===== src/rtl/rx_fsm.sv =====
// Receive-side endpoint engine.
// Flits from switch port 0 land in a DEPTH-entry FIFO (one credit per entry).
// The engine decodes each packet header, then streams the packet into its
// per-message RX buffer slot, and flags the slot valid when complete.
// Optional build macro: RX_FSM_ID_CHECK_EN -- flags err[2] when a non-header
// flit of a packet carries an id different from its header.
//
// Header encoding: bits [7:0] of the header payload give the flit count of
// the packet (header included); a value of 0 is treated as a header-only
// packet.

package chiplet_types_pkg;
    localparam int PKT_LENGTH_WIDTH = 8;

    function automatic logic [PKT_LENGTH_WIDTH-1:0] expected_num_flits(
        input logic [7:0] len_field
    );
        expected_num_flits = (len_field == 8'd0) ? 8'd1 : len_field;
    endfunction
endpackage

// state | meaning
// IDLE  | waiting for a header at the FIFO head; decodes it without popping
// WRITE | streaming packet words into the slot, one per accepted bus write
// DROP  | discarding a packet (slot still valid, or too long for the slot)
module rx_fsm
    import chiplet_types_pkg::*;
#(
    parameter int          NUM_MSGS     = 4,
    parameter logic [31:0] RX_BASE_ADDR = 32'h2000,
    parameter int          SLOT_WORDS   = 128,
    parameter int          DEPTH        = 8,
    localparam int         PKT_ID_WIDTH = $clog2(NUM_MSGS)
) (
    input  logic                                 clk,
    input  logic                                 n_rst,
    rx_fsm_if.master                             bus,
    output logic [NUM_MSGS-1:0]                  pkt_valid_o,
    output logic [NUM_MSGS*5-1:0]                pkt_src_o,
    output logic [NUM_MSGS*PKT_LENGTH_WIDTH-1:0] pkt_len_o,
    input  logic [NUM_MSGS-1:0]                  pkt_ack_i,
    output logic [2:0]                           err_o,
    input  logic                                 err_clr_i
);

    localparam int PTR_W = (DEPTH > 1) ? $clog2(DEPTH) : 1;
    localparam int CNT_W = $clog2(DEPTH + 1);

    typedef enum logic [1:0] {
        IDLE  = 2'd0,
        WRITE = 2'd1,
        DROP  = 2'd2
    } state_t;

    state_t state_q, state_d;

    // FIFO
    logic [PTR_W-1:0]        rd_ptr_q, wr_ptr_q;
    logic [CNT_W-1:0]        count_q;
    logic [31:0]             fifo_data_q [DEPTH];
    logic [PKT_ID_WIDTH-1:0] fifo_id_q   [DEPTH];
    logic [4:0]              fifo_req_q  [DEPTH];
    logic                    fifo_empty, fifo_full;
    logic                    push, pop, overflow;
    logic [31:0]             head_data;
    logic [PKT_ID_WIDTH-1:0] head_id;
    logic [4:0]              head_req;

    // packet context
    logic [PKT_ID_WIDTH-1:0]     cur_id_q, cur_id_d;
    logic [4:0]                  cur_req_q, cur_req_d;
    logic [PKT_LENGTH_WIDTH-1:0] len_q, len_d;
    logic [PKT_LENGTH_WIDTH-1:0] word_q, word_d;
    logic [PKT_LENGTH_WIDTH-1:0] hdr_len;
    logic                        last_word;
    logic                        done;
    logic                        drop_err;
    logic                        id_err;

    // bus side
    logic        mem_wen;
    logic [31:0] mem_addr;
    logic [31:0] slot_base;

    // status
    logic [NUM_MSGS-1:0]                        pkt_valid_q, pkt_valid_d;
    logic [NUM_MSGS-1:0]                        set_vec;
    logic [NUM_MSGS-1:0][4:0]                   pkt_src_q;
    logic [NUM_MSGS-1:0][PKT_LENGTH_WIDTH-1:0]  pkt_len_q;
    logic [2:0]                                 err_q, err_d;

    function automatic logic [PTR_W-1:0] ptr_inc(input logic [PTR_W-1:0] p);
        ptr_inc = (p == PTR_W'(DEPTH - 1)) ? '0 : p + 1'b1;
    endfunction

    assign fifo_empty = (count_q == '0);
    assign fifo_full  = (count_q == CNT_W'(DEPTH));
    assign head_data  = fifo_data_q[rd_ptr_q];
    assign head_id    = fifo_id_q[rd_ptr_q];
    assign head_req   = fifo_req_q[rd_ptr_q];

    // A full FIFO still accepts a flit when an entry leaves in the same cycle.
    assign push     = bus.flit_vld && (!fifo_full || pop);
    assign overflow = bus.flit_vld && fifo_full && !pop;

    assign hdr_len   = expected_num_flits(head_data[7:0]);
    assign last_word = (word_q == len_q - 1'b1);
    assign slot_base = RX_BASE_ADDR + 32'(cur_id_q) * 32'(SLOT_WORDS * 4);

    // FIFO pointers and occupancy; reset flushes without returning credits
    always_ff @(posedge clk or negedge n_rst) begin
        if (!n_rst) begin
            rd_ptr_q <= '0;
            wr_ptr_q <= '0;
            count_q  <= '0;
        end else begin
            if (push) wr_ptr_q <= ptr_inc(wr_ptr_q);
            if (pop)  rd_ptr_q <= ptr_inc(rd_ptr_q);
            case ({push, pop})
                2'b10:   count_q <= count_q + 1'b1;
                2'b01:   count_q <= count_q - 1'b1;
                default: count_q <= count_q;
            endcase
        end
    end

    // FIFO storage; contents are only meaningful below count_q
    always_ff @(posedge clk) begin
        if (push) begin
            fifo_data_q[wr_ptr_q] <= bus.flit_data;
            fifo_id_q[wr_ptr_q]   <= bus.flit_id;
            fifo_req_q[wr_ptr_q]  <= bus.flit_req;
        end
    end

    // State and packet-context registers
    always_ff @(posedge clk or negedge n_rst) begin
        if (!n_rst) begin
            state_q   <= IDLE;
            cur_id_q  <= '0;
            cur_req_q <= '0;
            len_q     <= '0;
            word_q    <= '0;
        end else begin
            state_q   <= state_d;
            cur_id_q  <= cur_id_d;
            cur_req_q <= cur_req_d;
            len_q     <= len_d;
            word_q    <= word_d;
        end
    end

    // Next-state, pop and bus-request decode
    always_comb begin
        state_d   = state_q;
        cur_id_d  = cur_id_q;
        cur_req_d = cur_req_q;
        len_d     = len_q;
        word_d    = word_q;
        pop       = 1'b0;
        mem_wen   = 1'b0;
        mem_addr  = '0;
        done      = 1'b0;
        drop_err  = 1'b0;

        case (state_q)
            IDLE: begin
                if (!fifo_empty) begin
                    cur_id_d  = head_id;
                    cur_req_d = head_req;
                    len_d     = hdr_len;
                    word_d    = '0;
                    if (pkt_valid_q[head_id] || (int'(hdr_len) > SLOT_WORDS)) begin
                        state_d  = DROP;
                        drop_err = 1'b1;
                    end else begin
                        state_d = WRITE;
                    end
                end
            end

            WRITE: begin
                mem_wen  = !fifo_empty;
                mem_addr = slot_base + 32'({word_q, 2'b00});
                if (mem_wen && !bus.mem_stall) begin
                    pop    = 1'b1;
                    word_d = word_q + 1'b1;
                    if (last_word) begin
                        state_d = IDLE;
                        done    = 1'b1;
                    end
                end
            end

            DROP: begin
                if (!fifo_empty) begin
                    pop    = 1'b1;
                    word_d = word_q + 1'b1;
                    if (last_word) state_d = IDLE;
                end
            end

            default: state_d = IDLE;
        endcase
    end

`ifdef RX_FSM_ID_CHECK_EN
    // Word 0 is the header that defined cur_id; every later entry must match it.
    assign id_err = pop && (word_q != '0) && (head_id != cur_id_q);
`else
    assign id_err = 1'b0;
`endif

    assign set_vec = done ? (NUM_MSGS'(1) << cur_id_q) : '0;

    // Status next-state: a new set beats an ack, a new error beats a clear
    always_comb begin
        pkt_valid_d = (pkt_valid_q & ~pkt_ack_i) | set_vec;
        err_d       = (err_clr_i ? 3'b000 : err_q) | {id_err, drop_err, overflow};
    end

    // Per-slot status and sticky error registers
    always_ff @(posedge clk or negedge n_rst) begin
        if (!n_rst) begin
            pkt_valid_q <= '0;
            pkt_src_q   <= '0;
            pkt_len_q   <= '0;
            err_q       <= '0;
        end else begin
            pkt_valid_q <= pkt_valid_d;
            err_q       <= err_d;
            if (done) begin
                pkt_src_q[cur_id_q] <= cur_req_q;
                pkt_len_q[cur_id_q] <= len_q;
            end
        end
    end

    assign bus.mem_wen       = mem_wen;
    assign bus.mem_addr      = mem_addr;
    assign bus.mem_wdata     = mem_wen ? head_data : 32'h0;
    assign bus.mem_strobe    = mem_wen ? 4'hF : 4'h0;
    assign bus.credit_return = pop;

    assign pkt_valid_o = pkt_valid_q;
    assign pkt_src_o   = pkt_src_q;
    assign pkt_len_o   = pkt_len_q;
    assign err_o       = err_q;

endmodule


===== src/rtl/rx_fsm_if.sv =====
// Flit delivery and RX-buffer write bus for the receive endpoint.
// master: the rx_fsm engine (sinks flits, drives bus writes and credits).
// slave : the switch port and memory side that face the engine.
interface rx_fsm_if #(
    parameter int ID_W = 2
);
    logic            flit_vld;
    logic [ID_W-1:0] flit_id;
    logic [4:0]      flit_req;
    logic [31:0]     flit_data;
    logic            credit_return;
    logic            mem_wen;
    logic [31:0]     mem_addr;
    logic [31:0]     mem_wdata;
    logic [3:0]      mem_strobe;
    logic            mem_stall;

    modport master (
        input  flit_vld, flit_id, flit_req, flit_data, mem_stall,
        output credit_return, mem_wen, mem_addr, mem_wdata, mem_strobe
    );

    modport slave (
        output flit_vld, flit_id, flit_req, flit_data, mem_stall,
        input  credit_return, mem_wen, mem_addr, mem_wdata, mem_strobe
    );
endinterface


===== src/flat_wrapper.sv =====
// flat-port wrapper written by rule: the top's interface ports become plain ports
module rx_fsm_flat import chiplet_types_pkg::*;
#(
    parameter int          NUM_MSGS     = 4,
    parameter logic [31:0] RX_BASE_ADDR = 32'h2000,
    parameter int          SLOT_WORDS   = 128,
    parameter int          DEPTH        = 8,
    localparam int         PKT_ID_WIDTH = $clog2(NUM_MSGS)
)
  (clk, n_rst, pkt_valid_o, pkt_src_o, pkt_len_o, pkt_ack_i, err_o, err_clr_i, bus_flit_vld, bus_flit_id, bus_flit_req, bus_flit_data, bus_mem_stall, bus_credit_return, bus_mem_wen, bus_mem_addr, bus_mem_wdata, bus_mem_strobe);
  rx_fsm_if #(.ID_W(2)) bus_i ();
  input  logic clk;
  input  logic n_rst;
  output logic [NUM_MSGS-1:0] pkt_valid_o;
  output logic [NUM_MSGS*5-1:0] pkt_src_o;
  output logic [NUM_MSGS*PKT_LENGTH_WIDTH-1:0] pkt_len_o;
  input  logic [NUM_MSGS-1:0] pkt_ack_i;
  output logic [2:0] err_o;
  input  logic err_clr_i;
  input wire logic [$bits(bus_i.flit_vld)-1:0] bus_flit_vld;
  input wire logic [$bits(bus_i.flit_id)-1:0] bus_flit_id;
  input wire logic [$bits(bus_i.flit_req)-1:0] bus_flit_req;
  input wire logic [$bits(bus_i.flit_data)-1:0] bus_flit_data;
  input wire logic [$bits(bus_i.mem_stall)-1:0] bus_mem_stall;
  output wire logic [$bits(bus_i.credit_return)-1:0] bus_credit_return;
  output wire logic [$bits(bus_i.mem_wen)-1:0] bus_mem_wen;
  output wire logic [$bits(bus_i.mem_addr)-1:0] bus_mem_addr;
  output wire logic [$bits(bus_i.mem_wdata)-1:0] bus_mem_wdata;
  output wire logic [$bits(bus_i.mem_strobe)-1:0] bus_mem_strobe;
  assign bus_i.flit_vld = bus_flit_vld;
  assign bus_i.flit_id = bus_flit_id;
  assign bus_i.flit_req = bus_flit_req;
  assign bus_i.flit_data = bus_flit_data;
  assign bus_i.mem_stall = bus_mem_stall;
  assign bus_credit_return = bus_i.credit_return;
  assign bus_mem_wen = bus_i.mem_wen;
  assign bus_mem_addr = bus_i.mem_addr;
  assign bus_mem_wdata = bus_i.mem_wdata;
  assign bus_mem_strobe = bus_i.mem_strobe;
  rx_fsm #(.NUM_MSGS(NUM_MSGS), .RX_BASE_ADDR(RX_BASE_ADDR), .SLOT_WORDS(SLOT_WORDS), .DEPTH(DEPTH)) u_core (.clk(clk), .n_rst(n_rst), .bus(bus_i), .pkt_valid_o(pkt_valid_o), .pkt_src_o(pkt_src_o), .pkt_len_o(pkt_len_o), .pkt_ack_i(pkt_ack_i), .err_o(err_o), .err_clr_i(err_clr_i));
endmodule

===== config.mk =====
export PLATFORM = ihp-sg13g2
export DESIGN_NAME = rx_fsm_flat
export DESIGN_NICKNAME = d
export VERILOG_FILES = /design/src/rtl/rx_fsm.sv /design/src/rtl/rx_fsm_if.sv /design/src/flat_wrapper.sv
export SDC_FILE = /design/constraint.sdc
export NUM_CORES = 1
export LEC_CHECK = 0
export BUFFER_PORTS_ARGS = -buffer_cell sg13g2_buf_4
export CAP_MARGIN = 20
export CORE_ASPECT_RATIO = 0.9
export CORE_MARGIN = 25
export CORE_UTILIZATION = 45
export CTS_CLUSTER_DIAMETER = 50
export DETAILED_ROUTE_END_ITERATION = 7
export GPL_ROUTABILITY_DRIVEN = 1
export GPL_TIMING_DRIVEN = 0
export PLACE_DENSITY = 0.72
export SETUP_SLACK_MARGIN = 0.3
export SYNTH_ARGS = -nofsm -noshare
export SYNTH_HDL_FRONTEND = slang
export SYNTH_SLANG_ARGS = --single-unit

===== constraint.sdc =====
create_clock -name clk -period 4.29 [get_ports clk]
set_input_delay 0.429 -clock clk [delete_from_list [all_inputs] [get_ports clk]]
set_output_delay 0.429 -clock clk [all_outputs]
set_load 0.005 [all_outputs]

==> flow_metrics.py, run 1 <==
metrics = {
    "setup_path": {
        "rr_worst_depth": 10,
        "crit_slowest_cell": "buf_1",
        "crit_required_ns": 3.86,
        "path_class": "register to output port",
        "max_stage_delay_ns": 0.39,
        "r2r-start": "u_core.rd_ptr_q[0]",
        "path_cells": "buf_2 -> buf_2 -> buf_1 -> buf_2 -> buf_1 -> buf_4 -> buf_1 -> mux4_1 -> a21oi_1 -> nor2_1 -> buf_4",
        "cp.arrival_ns": 2.91,
        "cp-startpoint": "u_core.rd_ptr_q[0]",
        "cp-endpoint": "bus_mem_wdata[14]",
        "cp-start-kind": "register",
        "r2r_slack_ns": 1.76,
        "r2r-end": "u_core.cur_req_q[3]",
        "end_kind": "output port",
        "path_max_fanout": 8,
    },
    "timing": {
        "setup_tns_ns": 0,
        "finalCritPeriodShare_pct": 77.86,
        "setup_ws_ns": 0.9499,
        "slew_viol_final": 0,
        "hold_viol_final": 0,
        "fmax_mhz": 299.4,
        "finalSetupViolations": 0,
        "period_needed_ns": 3.340,
        "drv_fanout": 1,
        "worst_pin_slew_ns": 0.5144,
        "rsz0062_at_grt": "false",
        "max_slew_margin_pct": 79.49,
        "finClkSkew_ns": 0.009407,
        "timing.hold.ws_ns": 0.2622,
    },
    "floorplanning": {
        "num_rows": 68,
        "design.core.area_um2": 74520,
        "io_pins": 177,
        "taps": 0,
        "initial_core_util_pct": 45.92,
        "die_x_um": 340.7,
        "dieArea_um2": 106200,
        "die_h_um": 311.6,
    },
    "synth": {
        "yosysWarningCount": 1,
        "synth-seq-cells": 405,
        "synth_cells": 1331,
        "yosysSeqAreaShare_pct": 57.98,
        "ys_types": 36,
        "synth_area_per_cell_um2": 25.71,
        "synthesis.area_um2": 34220,
    },
    "global_routing": {
        "grt-ovfl-total": 0,
        "gr-usage-all-layers_pct": 8.284,
        "grt_max_degree": 17,
        "grt_pass1_vias": 12610,
        "grt_pass1_wl_um": 100800,
        "antenna_found_initial": 0,
    },
    "finish": {
        "syn2layout_area_growth_pct": 25.38,
        "drive_gt1_share_pct": 14.52,
        "diodes": 0,
        "fin_nets": 1995,
    },
    "run_status": {
        "violations": "max-fanout violations",
        "outcome": "complete, but fails checks",
    },
    "power": {
        "p_leak_nw": 2340,
        "irDropWorstVdd_mv": 8.586,
        "clkPwrFrac_pct": 24.0,
        "swShare_pct": 22.79,
        "intPower_mw": 13.31,
        "p_switching_mw": 3.930,
        "seq_power_share_pct": 46.6,
        "power_frac_comb_pct": 29.5,
        "power_density_nw_per_um2": 401.9,
        "p_total_mw": 17.24,
    },
    "clock_tree": {
        "htreeDepth": 4,
        "cts_tree": "done",
        "cts_root_buffer": "buf_16",
        "cts_setup_buffers": 0,
        "clk_pin_slew_ns": 0.02,
        "cts.path.max_buffers": 3,
        "worstSkewPairLatency_ns": 0.31,
        "cts.sinks": 405,
        "cts_hold_buf": 0,
        "cts_made_buffers": 77,
        "cts-resized-gates": 0,
    },
    "detailed_routing": {
        "totalWireLength_um": 68000,
        "drtIter0Drc": 529,
        "drc": 0,
        "drtPass1Iterations": 4,
        "viasPerCell": 5.828,
        "num_vias": 11520,
        "postRouteAntennaNets": 0,
        "wire_per_inst_um": 34.39,
    },
    "place": {
        "post-dp-hpwl_um": 52460,
        "place.gp.congestion": 0.5466,
        "port_buffers": 113,
        "dp_slack_ns": 1.188,
    },
    "job": {
        "maxCapViolations": 0,
    },
    "min_path": {
        "min_path_type": "primary input to register",
        "hold_depth": 2,
    },
}
power groups by stage:
| stage | Sequential, mW | Clock [mW] | Combinational (mW) |
|---|---|---|---|
| 5_1_grt | 8.16 | 4.30 | 5.53 |
| 2_1_floorplan | 7.84 | 0 | 3.41 |
| 3_3_place_gp | 8.00 | 0 | 4.86 |
| 4_1_cts | 8.04 | 4.15 | 5.16 |
| 6_report | 8.03 | 4.13 | 5.08 |
| 3_5_place_dp | 8.07 | 0 | 5.12 |
per-layer routing:
layer   global-route usage [%]  routed length (um)  vias to the layer above  part of all wire, %
Metal5                       0                  57                        -                0.084
Metal1                       -                   -                     6035                    -
Metal3                   14.00               31400                      149                   46
Metal2                   19.66               35380                     5330                   52
Metal4                       0                1158                        7                  1.7
kinds of logic after synthesis:
logic type	Yosys count	synth area share, %
mux	460	29.00
flops	405	57.98
buf+inv	192	5.440
simple gates	175	4.629
compound gates	78	2.099
xor+xnor	19	0.8060
other cells	2	0.04242
cell usage after synthesis:
cell | number | area, um2
dfrbpq_1 | 405 | 19840
mux2_1 | 381 | 6913
buf_1 | 106 | 769.3
mux4_1 | 79 | 3010
a21oi_1 | 48 | 435.5
nor2_1 | 48 | 348.4
nor2b_1 | 42 | 381.0
buf_2 | 30 | 272.2
o21ai_1 | 26 | 235.9
buf_4 | 22 | 319.3
inv_1 | 19 | 103.4
nand2_1 | 17 | 123.4
and2_1 | 15 | 136.1
xnor2_1 | 15 | 217.7
buf_8 | 13 | 306.6
nand3_1 | 13 | 117.9
nor3_1 | 7 | 63.50
nor4_1 | 7 | 76.20
and3_1 | 4 | 50.80
xor2_1 | 4 | 58.06
a22oi_1 | 3 | 32.55
nand2b_1 | 3 | 27.22
nand3b_1 | 3 | 38.10
nand4_1 | 3 | 32.66
and4_1 | 2 | 29.03
buf_16 | 2 | 90.72
nand2_2 | 2 | 21.77
nor2_2 | 2 | 21.77
nor4_2 | 2 | 43.55
or4_1 | 2 | 29.03
a221oi_1 | 1 | 14.52
nand2b_2 | 1 | 14.52
nor3_2 | 1 | 16.33
or3_1 | 1 | 12.70
tiehi | 1 | 7.258
tielo | 1 | 7.258
worst min path at each step:
| stage | to | slack (ns) | startpoint |
|---|---|---|---|
| CTS | u_core.pkt_valid_o[1] | 0.20 | pkt_ack_i[1] |
| global route | u_core.pkt_valid_o[1] | 0.20 | pkt_ack_i[1] |
| detailed placement | u_core.err_o[1] | 0.29 | u_core.err_o[1] |
| finish | u_core.pkt_valid_o[1] | 0.26 | pkt_ack_i[1] |
| global placement | u_core.err_o[1] | 0.29 | u_core.err_o[1] |
| floorplan | u_core.err_o[0] | 0.28 | u_core.err_o[0] |
metrics by stage:
step	cell area, um2	utilization (%)	instances
2_1_floorplan	36630	-	1663
3_3_place_gp	38270	51.35	1776
3_5_place_dp	38940	52.25	1868
4_1_cts	42900	57.57	1977
5_1_grt	42900	57.57	1977
6_report	42900	57.57	1977
cell type report:
| type | instances | area (um2) |
|---|---|---|
| fillers | 3631 | 31620 |
| tie cells | 334 | 2424 |
| plain buffers | 173 | 1758 |
| flip-flops and latches | 405 | 19840 |
| clock buffers | 85 | 3790 |
| multi-input cells | 732 | 12500 |
| repair buffers | 205 | 2308 |
| clock inverters | 24 | 177.8 |
| inverters | 19 | 103.4 |
sequential cells by signal (all words and copies together), names as in the netlist:
register	count
u_core.wr_ptr_q	3
u_core.fifo_req_q	40
u_core.pkt_len_o	32
u_core.len_q	8
u_core.count_q	4
u_core.rd_ptr_q	3
u_core.fifo_data_q	256
u_core.err_o	2
u_core.state_q	2
u_core.fifo_id_q	16
u_core.pkt_src_o	20
u_core.cur_id_q	2
u_core.word_q	8
u_core.pkt_valid_o	4
u_core.cur_req_q	5
cells in the final DEF, fill, tap and decap left out:
cell      netlist  routed
o21ai_1        26      26
or4_1           2       2
nand3b_1        3       3
nor3_2          1       1
inv_4           0       6
or3_1           1       1
nor4_1          7       7
inv_1          19      29
mux2_1        381     381
nand2b_2        1       1
nor3_1          7       7
buf_2          30      30
buf_1         106     198
tiehi           1     312
and2_1         15      15
a22oi_1         3       3
mux4_1         79      79
nand2_2         2       2
xor2_1          4       4
nor2_1         48      48
buf_16          2      84
and4_1          2       2
nand2b_1        3       3
inv_2           0       8
dfrbpq_1      405     405
tielo           1      22
a221oi_1        1       1
xnor2_1        15      15
nor2b_1        42      42
buf_8          13      16
and3_1          4       4
nand3_1        13      13
nor2_2          2       2
nor4_2          2       2
nand4_1         3       3
nand2_1        17      17
a21oi_1        48      48
buf_4          22     135
worst max-delay path, delay by kind of cell, from the launching register on:
kind | cells | cell delay [ns]
AOI/OAI and AO/OA | 1 | 0.12
buffers and inverters | 8 | 1.89
DFF | 1 | 0.18
muxes | 1 | 0.34
and+or+nand+nor | 1 | 0.06
Note: power is estimated with default switching activity, not from simulation.
==> run 2: changes to the inputs <==
- clock period: 4.29 -> 3.3 ns (I/O delays scaled with it)
==> flow_metrics.py, run 2 (synthesis gave the netlist of run 1 again) <==
metrics = {
    "run_status": {
        "outcome": "complete, but fails checks",
        "violations": "max-fanout violations",
    },
    "detailed_routing": {
        "totalWireLength_um": 68010,
        "viasPerCell": 5.794,
        "drtIter0Drc": 511,
        "wire_per_inst_um": 34.40,
        "drc": 0,
        "dr_wl_metal3_um": 31330,
        "wl_metal2_um": 35680,
        "metal4_length_um": 1000,
        "postRouteAntennaNets": 0,
        "num_vias": 11450,
        "drtPass1Iterations": 6,
    },
    "clock_tree": {
        "cts_root_buffer": "buf_16",
        "cts.path.max_buffers": 3,
        "worstSkewPairLatency_ns": 0.31,
        "cts_tree": "done",
        "cts.sinks": 405,
        "cts_setup_buffers": 0,
        "cts_made_buffers": 77,
        "clk_pin_slew_ns": 0.02,
        "htreeDepth": 4,
    },
    "power": {
        "irDropWorstVdd_mv": 11.16,
        "intPower_mw": 17.30,
        "clkPwrFrac_pct": 24.0,
        "p_total_mw": 22.42,
        "seq_power_share_pct": 46.5,
        "p_switching_mw": 5.123,
        "power_frac_comb_pct": 29.5,
        "p_leak_nw": 2340,
        "swShare_pct": 22.84,
        "power_density_nw_per_um2": 522.5,
    },
    "finish": {
        "seq_area_um2": 19840,
        "fin_util_pct": 57.59,
        "regMostFlops": "u_core.fifo_data_q",
        "instances_no_fill": 1977,
        "fin_nets": 1995,
        "stdcell_area_um2": 42920,
        "largest_reg_flops": 256,
        "drive_gt1_share_pct": 14.92,
        "layout_common_cells": "405 x dfrbpq_1, 381 x mux2_1, 312 x tiehi, 190 x buf_1, 135 x buf_4",
        "syn2layout_area_growth_pct": 25.43,
        "multi_input_area_um2": 12500,
        "diodes": 0,
        "final_common_cell": "dfrbpq_1",
        "nFillCells": 3627,
    },
    "global_routing": {
        "grt_pass1_wl_um": 100800,
        "grt-ovfl-total": 0,
        "grt_pass1_vias": 12610,
        "gr-usage-all-layers_pct": 8.284,
        "antenna_found_initial": 0,
        "grt_max_degree": 17,
    },
    "setup_path": {
        "cp-start-kind": "register",
        "path_cells": "buf_2 -> buf_2 -> buf_2 -> buf_2 -> buf_2 -> buf_4 -> buf_2 -> mux4_1 -> a21oi_1 -> nor2_1 -> buf_4",
        "max_stage_delay_ns": 0.30,
        "critPathTopFamily": "buffers and inverters",
        "crit_required_ns": 2.97,
        "path_class": "register to output port",
        "crit_slowest_cell": "mux4_1",
        "r2r_slack_ns": 0.96,
        "end_kind": "output port",
        "r2r-end": "u_core.fifo_req_q[0][4]",
        "cp.arrival_ns": 2.46,
        "crit_path_frequent_cell": "buf_2",
        "path_max_fanout": 8,
        "rr_worst_depth": 13,
        "r2r-start": "u_core.state_q[1]",
        "path_buf_inv": 8,
    },
    "min_path": {
        "min_from": "pkt_ack_i[1]",
        "whs_endpoint": "u_core.pkt_valid_o[1]",
        "min_path_type": "primary input to register",
        "hold_depth": 2,
    },
    "floorplanning": {
        "io_pins": 177,
        "die_h_um": 311.6,
        "design.core.area_um2": 74520,
        "taps": 0,
        "initial_core_util_pct": 45.92,
        "num_rows": 68,
        "die_x_um": 340.7,
        "dieArea_um2": 106200,
    },
    "timing": {
        "finalCritPeriodShare_pct": 84.40,
        "finalSetupViolations": 0,
        "period_needed_ns": 2.785,
        "worst_pin_slew_ns": 0.4292,
        "rsz0062_at_grt": "false",
        "hold_viol_final": 0,
        "setup_tns_ns": 0,
        "drv_fanout": 1,
        "setup_ws_ns": 0.5149,
        "finClkSkew_ns": 0.008360,
        "max_slew_margin_pct": 82.88,
        "timing.hold.ws_ns": 0.1632,
        "fmax_mhz": 359.1,
        "slew_viol_final": 0,
    },
    "job": {
        "maxCapViolations": 0,
    },
    "place": {
        "placed_cells": 1868,
        "post-dp-hpwl_um": 52460,
        "port_buffers": 113,
        "place.gp.congestion": 0.5466,
        "dp_slack_ns": 0.2966,
        "place_area_um2": 38940,
    },
}
run 2: cell type report:
type                    instances  area share, %
flip-flops and latches        405          46.23
multi-input cells             732          29.13
clock buffers                  85          8.831
tie cells                     334          5.648
repair buffers                205          5.411
plain buffers                 173          4.097
clock inverters                24         0.4143
inverters                      19         0.2410
run 2: per-layer routing:
| metal | GRT usage, % | vias to the layer above | share of wire (%) |
|---|---|---|---|
| Metal4 | 0 | 0 | 1.5 |
| Metal5 | 0 | - | 0 |
| Metal2 | 19.67 | 5291 | 52 |
| Metal3 | 13.99 | 133 | 46 |
| Metal1 | - | 6030 | - |
run 2: power by group through the flow:
stage	sequential, mW	clock, mW	combinational [mW]
4_1_cts	10.5	5.40	6.71
6_report	10.4	5.37	6.61
3_3_place_gp	10.4	0	6.32
2_1_floorplan	10.2	0	4.43
3_5_place_dp	10.5	0	6.66
5_1_grt	10.6	5.59	7.18
run 2: worst reg2reg max path: stages (launching register included):
cell and delay [ns]:
dfrbpq_1 0.18, buf_8 0.08, nand2b_2 0.13, o21ai_1 0.16, o21ai_1 0.10, buf_4 0.12
nor2_2 0.08, and2_1 0.10, buf_1 0.11, buf_4 0.13, buf_1 0.34, buf_8 0.18
buf_1 0.27, mux2_1 0.24
run 2: what timing repair did:
action	in CTS	in global routing
gates resized for setup	7	1
hold buffers	0	0
setup endpoints to repair	23	14
run 2: worst max path at each step:
stage	cells after the start	start	to
finish	11	u_core.rd_ptr_q[0]	bus_mem_wdata[14]
floorplan	7	u_core.rd_ptr_q[0]	bus_mem_wdata[24]
detailed placement	11	u_core.rd_ptr_q[0]	bus_mem_wdata[14]
global route	11	u_core.rd_ptr_q[0]	bus_mem_wdata[14]
CTS	11	u_core.rd_ptr_q[0]	bus_mem_wdata[12]
global placement	8	u_core.rd_ptr_q[0]	bus_mem_wdata[11]
==> run 3: changes to the inputs <==
- clock period: 3.3 -> 2.7 ns (I/O delays scaled with it)
==> flow_metrics.py, run 3 (synthesis gave the netlist of run 1 again) <==
metrics = {
    "detailed_routing": {
        "drc": 0,
        "num_vias": 11510,
        "wl_metal2_um": 36040,
        "wire_per_inst_um": 34.47,
        "dr_wl_metal3_um": 31380,
        "postRouteAntennaNets": 0,
        "drtPass1Iterations": 6,
        "metal4_length_um": 740,
        "drtIter0Drc": 543,
        "viasPerCell": 5.820,
        "totalWireLength_um": 68160,
    },
    "setup_path": {
        "cp-start-kind": "register",
        "path_class": "register to register",
        "r2r_slack_ns": 0.48,
        "crit_required_ns": 2.89,
        "cp.arrival_ns": 2.41,
        "end_kind": "register",
        "path_max_fanout": 8,
    },
    "finish": {
        "stdcell_area_um2": 43080,
        "drive_gt1_share_pct": 15.78,
        "fin_nets": 1995,
        "seq_area_um2": 19840,
        "regMostFlops": "u_core.fifo_data_q",
        "syn2layout_area_growth_pct": 25.89,
        "instances_no_fill": 1977,
        "layout_common_cells": "405 x dfrbpq_1, 381 x mux2_1, 312 x tiehi, 173 x buf_1, 140 x buf_4",
        "fin_util_pct": 57.81,
        "nFillCells": 3617,
        "final_common_cell": "dfrbpq_1",
        "diodes": 0,
        "largest_reg_flops": 256,
        "multi_input_area_um2": 12500,
    },
    "floorplanning": {
        "num_rows": 68,
        "initial_core_util_pct": 45.92,
        "io_pins": 177,
        "design.core.area_um2": 74520,
        "die_x_um": 340.7,
        "die_h_um": 311.6,
        "dieArea_um2": 106200,
        "taps": 0,
    },
    "clock_tree": {
        "cts_tree": "done",
        "cts_made_buffers": 77,
        "worstSkewPairLatency_ns": 0.32,
        "cts.sinks": 405,
        "cts_root_buffer": "buf_16",
        "htreeDepth": 4,
        "cts.path.max_buffers": 3,
        "clk_pin_slew_ns": 0.02,
        "cts_setup_buffers": 0,
    },
    "place": {
        "dp_slack_ns": -0.2434,
        "placed_cells": 1868,
        "place_area_um2": 38940,
        "post-dp-hpwl_um": 52460,
        "place.gp.congestion": 0.5466,
        "port_buffers": 113,
    },
    "timing": {
        "fmax_mhz": 449.7,
        "setup_ws_ns": 0.4762,
        "drv_fanout": 1,
        "finalSetupViolations": 0,
        "period_needed_ns": 2.224,
        "slew_viol_final": 0,
        "worst_pin_slew_ns": 0.4353,
        "finClkSkew_ns": 0.008749,
        "finalCritPeriodShare_pct": 82.36,
        "hold_viol_final": 0,
        "rsz0062_at_grt": "false",
        "max_slew_margin_pct": 82.64,
    },
    "global_routing": {
        "grt_pass1_wl_um": 100900,
        "grt_pass1_vias": 12610,
        "antenna_found_initial": 0,
        "grt-ovfl-total": 0,
        "gr-usage-all-layers_pct": 8.291,
        "grt_max_degree": 17,
    },
    "power": {
        "irDropWorstVdd_mv": 13.65,
        "power_density_nw_per_um2": 638.7,
        "p_total_mw": 27.51,
        "p_leak_nw": 2335,
    },
    "run_status": {
        "outcome": "complete, but fails checks",
        "violations": "max-fanout violations",
    },
    "min_path": {
        "min_path_type": "primary input to register",
    },
    "job": {
        "maxCapViolations": 0,
    },
}
-- run 3: what timing repair did --
item,CTS,global route
pin swaps,0,0
endpoints found under the setup margin,36,50
hold endpoints to repair,0,0
gates resized for setup,29,15
hold buffers,0,0
-- run 3: worst paths after layout --
path / startpoint / cells after the start / end
setup reg to reg: u_core.state_q[1] / 13 / u_core.fifo_data_q[4][24]
setup / recovery: u_core.state_q[1] / 13 / u_core.fifo_data_q[4][24]
min in group asynchronous: n_rst / 2 / u_core.word_q[4]
hold / removal: pkt_ack_i[1] / 2 / u_core.pkt_valid_o[1]
hold reg to reg: u_core.err_o[1] / 2 / u_core.err_o[1]
max in group asynchronous: n_rst / 4 / u_core.count_q[2]
-- run 3: cell type report --
cell class | count | share of cell area, %
Tie cell | 334 | 5.627
Clock inverter | 24 | 0.4128
Timing Repair Buffer | 205 | 5.720
Clock buffer | 85 | 8.799
Multi-Input combinational cell | 732 | 29.02
Inverter | 19 | 0.2401
Buffer | 173 | 4.123
Sequential cell | 405 | 46.06
-- run 3: power by group --
part           internal [mW]  total [mW]  switching [mW]
Clock                   4.53        6.57            2.03
Combinational           4.88        8.18            3.31
Sequential              11.8        12.8           0.934
-- run 3: through the flow --
step	hold slack (ns)	setup TNS, ns
global placement	0.2858	0
floorplan	0.2766	0
CTS	0.04055	0
global route	0.03767	0
detailed placement	0.2866	-3.388
finish	0.1008	0
-- run 3: metal layers --
metal / part of all wire, % / track usage, % / up-vias
Metal1: - / - / 6033
Metal2: 53 / 19.68 / 5338
Metal3: 46 / 14.01 / 135
Metal4: 1.1 / 0 / 0
Metal5: 0 / 0 / -
-- run 3: worst max-delay path, stage by stage (launching register included) --
cell and delay (ns):
dfrbpq_1 0.18, buf_8 0.08, nand2b_2 0.13, o21ai_1 0.16, o21ai_1 0.10, buf_4 0.12
nor2_2 0.07, and2_1 0.09, buf_1 0.08, buf_4 0.12, buf_1 0.28, buf_8 0.17
buf_1 0.27, mux2_1 0.23
